===== src/rtl/mips_pkg.sv =====
// rtl/mips_pkg.sv - shared MIPS encodings for the multiply/divide unit
package mips_pkg;

    localparam int MD_DATA_W = 32;

    localparam logic [1:0] MD_MULT  = 2'b00;
    localparam logic [1:0] MD_MULTU = 2'b01;
    localparam logic [1:0] MD_DIV   = 2'b10;
    localparam logic [1:0] MD_DIVU  = 2'b11;

    typedef enum logic [1:0] {
        IDLE = 2'd0,
        MUL  = 2'd1,
        DIV  = 2'd2,
        DONE = 2'd3
    } md_state_e;

endpackage


===== src/rtl/muldiv_core.sv =====
// rtl/muldiv_core.sv - unsigned shift-add multiplier / restoring divider datapath
module muldiv_core #(
    parameter int DATA_W = 32
) (
    input  logic                  CLK,
    input  logic                  RST,
    input  logic                  load_i,
    input  logic                  step_i,
    input  logic                  kind_i,
    input  logic [DATA_W-1:0]     a_mag_i,
    input  logic [DATA_W-1:0]     b_mag_i,
    output logic [2*DATA_W-1:0]   prod_mag_o,
    output logic [DATA_W-1:0]     quo_mag_o,
    output logic [DATA_W-1:0]     rem_mag_o
);

    // acc holds the running high half (mul) or partial remainder (div);
    // shreg holds the multiplier bits / dividend bits being shifted out and
    // the product low half / quotient bits being shifted in.
    logic [DATA_W-1:0] acc_q, acc_d;
    logic [DATA_W-1:0] shreg_q, shreg_d;
    logic [DATA_W-1:0] opnd_q, opnd_d;
    logic              kind_q, kind_d;

    logic [DATA_W-1:0] addend;
    logic [DATA_W:0]   sum;
    logic [DATA_W:0]   shifted;
    logic [DATA_W:0]   diff;
    logic              ge;

    always_comb begin
        acc_d   = acc_q;
        shreg_d = shreg_q;
        opnd_d  = opnd_q;
        kind_d  = kind_q;
        addend  = shreg_q[0] ? opnd_q : '0;
        sum     = {1'b0, acc_q} + {1'b0, addend};
        shifted = {acc_q, shreg_q[DATA_W-1]};
        diff    = shifted - {1'b0, opnd_q};
        ge      = (shifted >= {1'b0, opnd_q});
        if (load_i) begin
            acc_d  = '0;
            kind_d = kind_i;
            if (kind_i) begin
                opnd_d  = b_mag_i;
                shreg_d = a_mag_i;
            end else begin
                opnd_d  = a_mag_i;
                shreg_d = b_mag_i;
            end
        end else if (step_i) begin
            if (!kind_q) begin
                acc_d   = sum[DATA_W:1];
                shreg_d = {sum[0], shreg_q[DATA_W-1:1]};
            end else if (ge) begin
                acc_d   = diff[DATA_W-1:0];
                shreg_d = {shreg_q[DATA_W-2:0], 1'b1};
            end else begin
                acc_d   = shifted[DATA_W-1:0];
                shreg_d = {shreg_q[DATA_W-2:0], 1'b0};
            end
        end
    end

    always_ff @(posedge CLK or negedge RST) begin
        if (!RST) begin
            acc_q   <= '0;
            shreg_q <= '0;
            opnd_q  <= '0;
            kind_q  <= 1'b0;
        end else begin
            acc_q   <= acc_d;
            shreg_q <= shreg_d;
            opnd_q  <= opnd_d;
            kind_q  <= kind_d;
        end
    end

    assign prod_mag_o = {acc_q, shreg_q};
    assign quo_mag_o  = shreg_q;
    assign rem_mag_o  = acc_q;

endmodule


===== src/rtl/muldiv_sequencer.sv =====
// rtl/muldiv_sequencer.sv - MIPS mult/div FSM with HI/LO registers and EX-stage stall
module muldiv_sequencer
    import mips_pkg::*;
#(
    parameter int DATA_W = MD_DATA_W,
    parameter int CNT_W  = 6
) (
    input  logic                  CLK,
    input  logic                  RST,
    input  logic                  start_E,
    input  logic [1:0]            op_E,
    input  logic [DATA_W-1:0]     src_a_E,
    input  logic [DATA_W-1:0]     src_b_E,
    input  logic                  hilo_rd_E,
    input  logic                  mt_en_E,
    input  logic                  mt_sel_E,
    input  logic [DATA_W-1:0]     mt_data_E,
    output logic                  stall,
    output logic                  busy,
    output logic [2*DATA_W-1:0]   product,
    output logic [DATA_W-1:0]     quotient,
    output logic [DATA_W-1:0]     remainder,
    output logic                  mult_ready,
    output logic                  div_ready,
    output logic                  hi_lo_en,
    output logic [DATA_W-1:0]     hi,
    output logic [DATA_W-1:0]     lo
);

    localparam logic [CNT_W-1:0] LAST_STEP = CNT_W'(DATA_W - 1);

    md_state_e             state_q, state_d;
    logic [CNT_W-1:0]      cnt_q, cnt_d;
    logic                  neg_q, neg_d;
    logic                  rem_neg_q, rem_neg_d;
    logic                  div0_q, div0_d;
    logic                  is_div_q, is_div_d;
    logic [DATA_W-1:0]     hi_q, hi_d, lo_q, lo_d;
    logic [2*DATA_W-1:0]   product_q, product_d;
    logic [DATA_W-1:0]     quotient_q, quotient_d;
    logic [DATA_W-1:0]     remainder_q, remainder_d;
    logic                  mult_ready_q, mult_ready_d;
    logic                  div_ready_q, div_ready_d;
    logic                  hi_lo_en_q, hi_lo_en_d;

    logic                  core_load, core_step;
    logic                  op_signed;
    logic [DATA_W-1:0]     a_mag, b_mag;
    logic [2*DATA_W-1:0]   prod_mag, prod_fix;
    logic [DATA_W-1:0]     quo_mag, rem_mag, quo_fix, rem_fix;

    assign op_signed = ~op_E[0];
    assign a_mag     = (op_signed && src_a_E[DATA_W-1]) ? -src_a_E : src_a_E;
    assign b_mag     = (op_signed && src_b_E[DATA_W-1]) ? -src_b_E : src_b_E;

    assign busy  = (state_q != IDLE);
    assign stall = busy && (start_E || hilo_rd_E || mt_en_E);

    muldiv_core #(.DATA_W(DATA_W)) u_core (
        .CLK        (CLK),
        .RST        (RST),
        .load_i     (core_load),
        .step_i     (core_step),
        .kind_i     (op_E[1]),
        .a_mag_i    (a_mag),
        .b_mag_i    (b_mag),
        .prod_mag_o (prod_mag),
        .quo_mag_o  (quo_mag),
        .rem_mag_o  (rem_mag)
    );

    // Divide by zero keeps the all-ones quotient regardless of sign; the
    // remainder naturally reconstructs the dividend from |a| and a's sign.
    assign prod_fix = neg_q ? -prod_mag : prod_mag;
    assign quo_fix  = div0_q ? '1 : (neg_q ? -quo_mag : quo_mag);
    assign rem_fix  = rem_neg_q ? -rem_mag : rem_mag;

    always_comb begin
        state_d      = state_q;
        cnt_d        = cnt_q;
        neg_d        = neg_q;
        rem_neg_d    = rem_neg_q;
        div0_d       = div0_q;
        is_div_d     = is_div_q;
        hi_d         = hi_q;
        lo_d         = lo_q;
        product_d    = product_q;
        quotient_d   = quotient_q;
        remainder_d  = remainder_q;
        mult_ready_d = 1'b0;
        div_ready_d  = 1'b0;
        hi_lo_en_d   = 1'b0;
        core_load    = 1'b0;
        core_step    = 1'b0;
        case (state_q)
            IDLE: begin
                if (start_E && !stall) begin
                    core_load = 1'b1;
                    cnt_d     = '0;
                    is_div_d  = op_E[1];
                    state_d   = op_E[1] ? DIV : MUL;
                    neg_d     = op_signed && (src_a_E[DATA_W-1] ^ src_b_E[DATA_W-1]);
                    rem_neg_d = op_signed && src_a_E[DATA_W-1];
                    div0_d    = (src_b_E == '0);
                end else if (mt_en_E) begin
                    if (mt_sel_E) hi_d = mt_data_E;
                    else          lo_d = mt_data_E;
                end
            end
            MUL, DIV: begin
                core_step = 1'b1;
                cnt_d     = cnt_q + 1'b1;
                if (cnt_q == LAST_STEP) state_d = DONE;
            end
            DONE: begin
                state_d    = IDLE;
                hi_lo_en_d = 1'b1;
                if (is_div_q) begin
                    quotient_d  = quo_fix;
                    remainder_d = rem_fix;
                    hi_d        = rem_fix;
                    lo_d        = quo_fix;
                    div_ready_d = 1'b1;
                end else begin
                    product_d    = prod_fix;
                    hi_d         = prod_fix[2*DATA_W-1:DATA_W];
                    lo_d         = prod_fix[DATA_W-1:0];
                    mult_ready_d = 1'b1;
                end
            end
            default: state_d = IDLE;
        endcase
    end

    always_ff @(posedge CLK or negedge RST) begin
        if (!RST) begin
            state_q      <= IDLE;
            cnt_q        <= '0;
            neg_q        <= 1'b0;
            rem_neg_q    <= 1'b0;
            div0_q       <= 1'b0;
            is_div_q     <= 1'b0;
            hi_q         <= '0;
            lo_q         <= '0;
            product_q    <= '0;
            quotient_q   <= '0;
            remainder_q  <= '0;
            mult_ready_q <= 1'b0;
            div_ready_q  <= 1'b0;
            hi_lo_en_q   <= 1'b0;
        end else begin
            state_q      <= state_d;
            cnt_q        <= cnt_d;
            neg_q        <= neg_d;
            rem_neg_q    <= rem_neg_d;
            div0_q       <= div0_d;
            is_div_q     <= is_div_d;
            hi_q         <= hi_d;
            lo_q         <= lo_d;
            product_q    <= product_d;
            quotient_q   <= quotient_d;
            remainder_q  <= remainder_d;
            mult_ready_q <= mult_ready_d;
            div_ready_q  <= div_ready_d;
            hi_lo_en_q   <= hi_lo_en_d;
        end
    end

    assign hi         = hi_q;
    assign lo         = lo_q;
    assign product    = product_q;
    assign quotient   = quotient_q;
    assign remainder  = remainder_q;
    assign mult_ready = mult_ready_q;
    assign div_ready  = div_ready_q;
    assign hi_lo_en   = hi_lo_en_q;

endmodule


===== config.mk =====
export PLATFORM = asap7
export DESIGN_NAME = muldiv_sequencer
export DESIGN_NICKNAME = d
export VERILOG_FILES = /design/src/rtl/mips_pkg.sv /design/src/rtl/muldiv_core.sv /design/src/rtl/muldiv_sequencer.sv
export SDC_FILE = /design/constraint.sdc
export NUM_CORES = 1
export LEC_CHECK = 0
export ABC_AREA = 1
export BUFFER_PORTS_ARGS = -buffer_cell BUFx4_ASAP7_75t_R
export CORE_ASPECT_RATIO = 2
export CORE_MARGIN = 1.5
export CORE_UTILIZATION = 55
export CORNER = WC
export DETAILED_ROUTE_END_ITERATION = 10
export HOLD_SLACK_MARGIN = 3.0
export PLACE_DENSITY = 0.78
export RECOVER_POWER = 25
export SETUP_SLACK_MARGIN = 50.0
export SLEW_MARGIN = 20
export SYNTH_ARGS = -nofsm -noshare
export SYNTH_HDL_FRONTEND = slang
export SYNTH_SLANG_ARGS = --single-unit

===== constraint.sdc =====
# times in ps, capacitances in fF
create_clock -name CLK -period 1535 [get_ports CLK]
set_input_delay 76.75 -clock CLK [delete_from_list [all_inputs] [get_ports CLK]]
set_output_delay 76.75 -clock CLK [all_outputs]
set_load 5 [all_outputs]

==> summary.txt, run 1 <==
Outcome
  – Status: complete, but fails checks
  – Failing checks: slew limit

STA
  – Setup violators final: 0
  – Final worst path period need: 858 ps
  – Final Slew Violations: 288
  – Worst Max-Slew Pin Slew: 576 ps
  – Skew final: 16.2 ps
  – Period utilization: 55.9%
  – Fin. Hold Viols: 0
  – Slew HR: -80.0%
  – Setup TNS: 0 ps
  – Unrepaired setup endpoints after global routing: false
  – Fmax: 1170 MHz

Routing
  – Routed M4 length: 1160 um
  – WL M2: 3360 um
  – ANT nets after route: 0
  – Post-Route WL: 12400 um
  – Routed vias: 32400
  – Remaining routing DRC violations: 0
  – Initial DRC count: 629
  – WL/cell: 2.95 um
  – Vias/cell: 7.71
  – DRT Pass-1 Iters: 4
  – M3 WL post-DR: 6860 um

Yosys
  – Dominant synthesized flop cell: DFFASRHQNx1
  – Sequential element share of the synthesized area: 28.1%
  – Avg Inst Size Synth: 0.121 sq um
  – Most common cell in the netlist: INVx1
  – Post-synthesis cell area: 409 sq um
  – Synthesis-stage register bit count: 303
  – Largest family of logic cells by synthesized area: compound AO/OA/AOI/OAI gates
  – Netlist cell types: 45
  – Yosys warns: 1
  – Most common library cells after synthesis: INVx1, NOR2x1, NAND2x1
  – Post-synth top area share: 28.1%
  – Post-Syn Instances: 3381
  – Xor and xnor fraction of the mapped netlist area: 7.26%
  – Asr flop ratio synth: 100%
  – Yosys top cell by area: DFFASRHQNx1
  – Compound-gate portion of the synthesized area: 29.2%
  – Synthesized-area fraction occupied by adder cells: 0.196%
  – Simple-gate share of the synthesized area: 25.5%
  – Synth area leaders: DFFASRHQNx1, OAI21x1, NOR2x1

Final layout
  – Layout area overhead: 12.5%
  – Share of layout cells above drive strength 1: 23.6%
  – Diodes inserted: 0
  – Post-route cell area: 460 sq um
  – Sequential Area: 115 sq um
  – Fillcell total: 4123
  – Multi-input gate area: 254 sq um
  – Total Nets Final: 4013

Placement
  – Post-DP HPWL: 10300 um
  – Placed cell areas: 450 sq um
  – Port buffer count: 300
  – RePlAce Congestion: 0.660

Clocking
  – CTS clock-pin slew for the worst setup and hold paths: 36 ps
  – TritonCTS clock tree: built
  – Worst-skew pair later-pin latency: 133 ps
  – Postcts setup bufs: 0
  – Clk sinks: 303
  – Clk buf depth: 3
  – TritonCTS Buffers: 16
  – H-tree Lvls: 1
  – Root Buffer: BUFx8

Global route
  – First-pass GRT wire length: 17800 um
  – Vias in the first global route: 29300
  – Pin count of the biggest net entering global routing: 80
  – Grt ovf: 0
  – Gr usage total: 15.6%

Power and ir drop
  – P_leak: 4440 nW
  – Maximum VDD drop: 1870 uV
  – NetSw: 1.11 mW
  – Seq pwr share: 20.4%
  – Fraction of power spent switching nets: 52.2%
  – Clock power share: 6.1%
  – Gate power share: 73.5%
  – Pwr Density: 4640 nW/um^2
  – Internal power: 1.02 mW

Worst setup path
  – Crit-path max FO: 49
  – CP Data Required Time: 1623 ps
  – R2R setup slack: 677 ps
  – Data arrival, critical path: 946 ps
  – Crit path kind: flip-flop to flip-flop
  – Crit Reg-Reg Startpoint: u_core.quo_mag_o[0]$_DFFE_PN0P_
  – Startpoint types: flip-flop
  – Critical Path Start: u_core.quo_mag_o[0]$_DFFE_PN0P_
  – Worst Setup End Kind: flip-flop
  – RR Endpoint: u_core.rem_mag_o[28]$_DFFE_PN0P_
  – FF-to-FF path depth: 14
  – Crit path to: u_core.rem_mag_o[28]$_DFFE_PN0P_

Floorplan
  – Core region area: 737 sq um
  – Ports: 301
  – Initial Util: 55.5%
  – Die W: 22.3 um
  – Die height: 41.6 um
  – Row cnt: 142
  – Full die area: 926 sq um

Hold path
  – Hold-critical path depth: 3
  – HP Class: input port to flip-flop

Flow run
  – Max-cap violations: 0
[final cells by class]
cell class	instances	area share, %
tap	284	1.80
tie	303	2.88
clock inverter	7	0.361
multi-input combinational	2346	55.3
clock buffer	21	1.19
sequential	303	25.0
inverter	554	5.36
timing repair buffer	383	8.19
[stage by stage]
stage	hold WS, ps	utilization (%)	total power [mW]	std cells	setup slack (ps)
global route	3.46	62.4	2.19	4201	666
global placement	82.6	61.0	1.97	4135	696
floorplan	48.5	-	1.69	3683	927
detailed placement	82.8	61.1	1.98	4137	695
finish	5.56	62.4	2.13	4201	677
CTS	3.31	62.4	2.11	4195	689
[per-layer routing]
layer / vias to the layer above / GRT usage [%] / part of all wire, %
M1: 11700 / - / -
M2: 17900 / 27.7 / 27
M3: 2364 / 37.1 / 55
M4: 422 / 2.47 / 9.3
M5: 14 / 7.91 / 8.0
M6: 10 / 0.0398 / 0.048
M7: - / 0.259 / 0.18
[logic make-up after synthesis]
kind of cell,after synthesis
other,1
DFF,303
xor gates and xnor gates,185
and+or+nand+nor,1105
adders and majority gates,5
buffers and inverters,731
AOI/OAI and AO/OA,1051
[state kept, by name, indices dropped and copies added (netlist names)]
| signal | cells |
|---|---|
| quotient | 32 |
| is_div_q | 1 |
| product | 64 |
| u_core.quo_mag_o | 32 |
| lo | 32 |
| state_q | 2 |
| neg_q | 1 |
| div0_q | 1 |
| cnt_q | 6 |
| mult_ready | 1 |
| remainder | 32 |
| rem_neg_q | 1 |
| div_ready | 1 |
| u_core.opnd_q | 32 |
| hi | 32 |
| u_core.rem_mag_o | 32 |
| hi_lo_en | 1 |
[worst min-delay path by stage]
stage | end | start | slack, ps
5_1_grt | lo[10]$_DFFE_PN0P_ | mt_data_E[10] | 3
4_1_cts | hi[22]$_DFFE_PN0P_ | mt_data_E[22] | 3
3_3_place_gp | lo[23]$_DFFE_PN0P_ | lo[23]$_DFFE_PN0P_ | 83
2_1_floorplan | cnt_q[0]$_DFFE_PN0P_ | RST | 49
6_report | hi[22]$_DFFE_PN0P_ | mt_data_E[22] | 6
3_5_place_dp | quotient[15]$_DFFE_PN0P_ | quotient[15]$_DFFE_PN0P_ | 83
[power by group through the flow]
stage          Clock (mW)  Sequential, mW  Combinational (mW)
5_1_grt             0.135           0.439                1.62
6_report            0.131           0.435                1.57
4_1_cts             0.130           0.431                1.55
3_3_place_gp            0           0.434                1.53
2_1_floorplan           0           0.385                1.31
3_5_place_dp            0           0.436                1.54
[critical path, cell delays in order, from the launching register on]
cell and delay (ps):
DFFASRHQNx1 137, BUFx5 110, INVx2 116, AOI21x1 50
NOR2x1 44, NAND2x1 46, NOR2x1 36, NAND2x1 28
NOR2x1 36, OAI21x1 51, AOI21x1 30, AND2x2 37
NOR2x1 20, AOI21x1 19, OAI21x1 21
[repair_timing]
action,4_1_cts,5_1_grt
hold buffers,30,4
hold endpoints to repair,107,4
endpoints found under the setup margin,0,0
[placed cells by master, fill, tap and decap left out, drive strengths merged, types with 3 or more instances in the layout]
cell type	count
INV	557
BUF	404
NOR2	373
NAND2	333
DFFASRHQN	303
TIEHI	303
OAI21	284
AO21	260
AOI21	245
AND2	161
XOR2	151
AND3	95
OA21	86
AOI22	75
NAND3	48
OR3	34
XNOR2	34
AOI211	27
AO221	23
NOR3	21
AND4	20
OA22	14
AO22	12
AO32	11
OR2	10
OR4	6
OA211	5
AOI221	5
AND5	4
OAI22	4
CKINVDC	4
MAJ	3
(Power assumes the default switching activity.)
==> run 2, diff against run 1 <==
Clock period 1535 ps to 883 ps, I/O delays scaled along.
==> run 2 against run 1 <==
The flow still finishes with violations (slew limit). Critical endpoint is now u_core.rem_mag_o[29]$_DFFE_PN0P_. Final cell count rose by 3.0%. Count of clock-buffer cells in the layout decreased by 1. Non-clock buffer count grew 124. Die area did not move. Clock skew decreased by 0.82 ps. Register-to-register slack got worse by 540 ps. Sequential share of layout area decreased by 0.45 points. Wire length is 3.5% higher.
==> summary.txt, run 2 (synthesis gave the netlist of run 1 again) <==
Outcome
  – Status: complete, but fails checks (unchanged)
  – Failing checks: slew limit (unchanged)

Worst setup path
  – CP Data Required Time: 976 ps (was 1623 ps)
  – Startpoint types: flip-flop (unchanged)
  – Crit path kind: flip-flop to flip-flop (unchanged)
  – Critical Path Start: u_core.quo_mag_o[0]$_DFFE_PN0P_ (unchanged)
  – Worst Setup End Kind: flip-flop (unchanged)
  – FF-to-FF path depth: 14 (unchanged)
  – Crit-path max FO: 41 (was 49)
  – Crit Reg-Reg Startpoint: u_core.quo_mag_o[0]$_DFFE_PN0P_ (unchanged)
  – Data arrival, critical path: 835 ps (was 946 ps)

Power and ir drop
  – NetSw: 1.95 mW (was 1.11 mW)
  – Gate power share: 74.0% (was 73.5%)
  – Seq pwr share: 19.9% (was 20.4%)
  – P_leak: 4550 nW (was 4440 nW)
  – Fraction of power spent switching nets: 52.3% (was 52.2%)
  – Internal power: 1.77 mW (was 1.02 mW)
  – Pwr Density: 7960 nW/um^2 (was 4640 nW/um^2)
  – Maximum VDD drop: 3150 uV (was 1870 uV)
  – Clock power share: 6.1% (about the same)

Hold path
  – Hold-critical path depth: 4 (was 3)
  – Worst Hold Launch: src_a_E[21] (was mt_data_E[22])
  – HP Class: input port to flip-flop (unchanged)

STA
  – Slew HR: -80.1% (was -80.0%)
  – Fmax: 1350 MHz (was 1170 MHz)
  – Final Slew Violations: 185 (was 288)
  – Setup violators final: 0 (unchanged)
  – Setup TNS: 0 ps (unchanged)
  – Skew final: 15.4 ps (was 16.2 ps)
  – Period utilization: 84.0% (was 55.9%)
  – Setup ws final: 141 ps (was 677 ps)
  – Unrepaired setup endpoints after global routing: false (unchanged)
  – Fin. Hold Viols: 0 (unchanged)
  – Final worst path period need: 742 ps (was 858 ps)
  – Worst Max-Slew Pin Slew: 576 ps (about the same)

Routing
  – Post-Route WL: 12800 um (was 12400 um)
  – Routed vias: 33100 (was 32400)
  – Top layer reached by signal wires: M7 (unchanged)
  – Vias/cell: 7.65 (was 7.71)
  – ANT nets after route: 0 (unchanged)
  – Initial DRC count: 634 (was 629)
  – Routed M4 length: 1230 um (was 1160 um)
  – WL/cell: 2.97 um (was 2.95 um)
  – DRT Pass-1 Iters: 5 (was 4)
  – WL M2: 3380 um (was 3360 um)
  – Remaining routing DRC violations: 0 (unchanged)
  – M3 WL post-DR: 7040 um (was 6860 um)

Global route
  – Gr usage total: 16.2% (was 15.6%)
  – Pin count of the biggest net entering global routing: 81 (was 80)
  – Grt ovf: 0 (unchanged)
  – Vias in the first global route: 30000 (was 29300)
  – First-pass GRT wire length: 18300 um (was 17800 um)

Floorplan
  – Row cnt: 142 (unchanged)
  – Die height: 41.6 um (unchanged)
  – Die W: 22.3 um (unchanged)
  – Initial Util: 55.5% (unchanged)
  – Ports: 301 (unchanged)
  – Full die area: 926 sq um (unchanged)
  – Core region area: 737 sq um (unchanged)

Final layout
  – Max reg flops: 64 (unchanged)
  – Share of layout cells above drive strength 1: 26.0% (was 23.6%)
  – Most frequent cells in the layout: INVx1, NOR2x1, NAND2x1 (unchanged)
  – Diodes inserted: 0 (unchanged)
  – Total Nets Final: 4137 (was 4013)
  – Commonest non-fill, non-tap cell in the layout: INVx1 (unchanged)
  – Layout area overhead: 14.5% (was 12.5%)

Clocking
  – Clk buf depth: 3 (unchanged)
  – TritonCTS Buffers: 16 (unchanged)
  – H-tree Lvls: 1 (unchanged)
  – TritonCTS clock tree: built (unchanged)
  – CTS clock-pin slew for the worst setup and hold paths: 27 ps (was 36 ps)
  – Root Buffer: BUFx8 (unchanged)
  – Post-CTS Hold Fix Bufs: 132 (was 30)
  – Postcts setup bufs: 0 (unchanged)
  – Clk sinks: 303 (unchanged)
  – Worst-skew pair later-pin latency: 133 ps (about the same)

Placement
  – Post-DP HPWL: 10600 um (was 10300 um)
  – Placement Setup Slack: 160 ps (was 695 ps)
  – RePlAce Congestion: 0.665 (was 0.660)
  – Port buffer count: 300 (unchanged)

Flow run
  – Max-cap violations: 0 (unchanged)
[run 2: cell count changes in the layout (fill, tap and decap cells not counted), moves of 2 or more]
cell,change
BUFx8,-2
BUFx5,-3
BUFx6f,+5
BUFx3,+5
INVx4,+2
BUFx2,+119
BUFx16f,-2
[run 2: layout make-up]
type / instances / area [sq um]
Inverter: 554 / 24.7
Tap cell: 284 / 8.28
Clock buffer: 20 / 5.32
Multi-Input combinational cell: 2346 / 254
Clock inverter: 8 / 1.44
Timing Repair Buffer: 507 / 46.5
Tie cell: 303 / 13.3
Sequential cell: 303 / 115
Fill cell: 4014 / 269
[run 2: power groups by stage]
stage          clock (mW)  combinational, mW  sequential [mW]
2_1_floorplan           0               2.27            0.669
3_3_place_gp            0               2.69            0.740
3_5_place_dp            0               2.70            0.744
4_1_cts             0.226               2.73            0.736
5_1_grt             0.235               2.84            0.748
6_report            0.228               2.76            0.742
[run 2: per-stage QoR]
step / power, mW / std cells / instance area, sq um / util (%) / hold slack, ps
2_1_floorplan: 2.94 / 3683 / 422 / - / 15.9
3_3_place_gp: 3.43 / 4154 / 451 / 61.2 / 58.4
3_5_place_dp: 3.45 / 4154 / 451 / 61.2 / 58.0
4_1_cts: 3.69 / 4314 / 468 / 63.5 / 3.19
5_1_grt: 3.83 / 4325 / 469 / 63.6 / 3.45
6_report: 3.73 / 4325 / 469 / 63.6 / 6.25
[run 2: critical path: stages, from the launching register on]
cell,delay (ps)
DFFASRHQNx1,125
BUFx6f,77
NOR2x1,63
NAND2x1,55
INVx1,34
NOR2x1,43
NAND2x1,31
NOR2x1,42
NAND2x1,24
AOI21x1,44
AOI21x1,29
AND2x2,37
NOR2x1,20
NOR2x1,23
OAI21x1,20
[run 2: worst paths after layout]
path	slack, ps	end
setup reg to reg	141	u_core.rem_mag_o[29]$_DFFE_PN0P_
max in group asynchronous	580	hi[22]$_DFFE_PN0P_
hold / removal	6	u_core.opnd_q[21]$_DFFE_PN0P_
min in group asynchronous	34	product[27]$_DFFE_PN0P_
hold reg to reg	82	product[46]$_DFFE_PN0P_
setup / recovery	141	u_core.rem_mag_o[29]$_DFFE_PN0P_
[run 2: routing by layer]
| metal | track usage [%] | vias up |
|---|---|---|
| M1 | - | 11900 |
| M2 | 28.4 | 18000 |
| M3 | 37.9 | 2619 |
| M4 | 2.52 | 463 |
| M5 | 8.72 | 24 |
| M6 | 0.0332 | 27 |
| M7 | 1.01 | - |
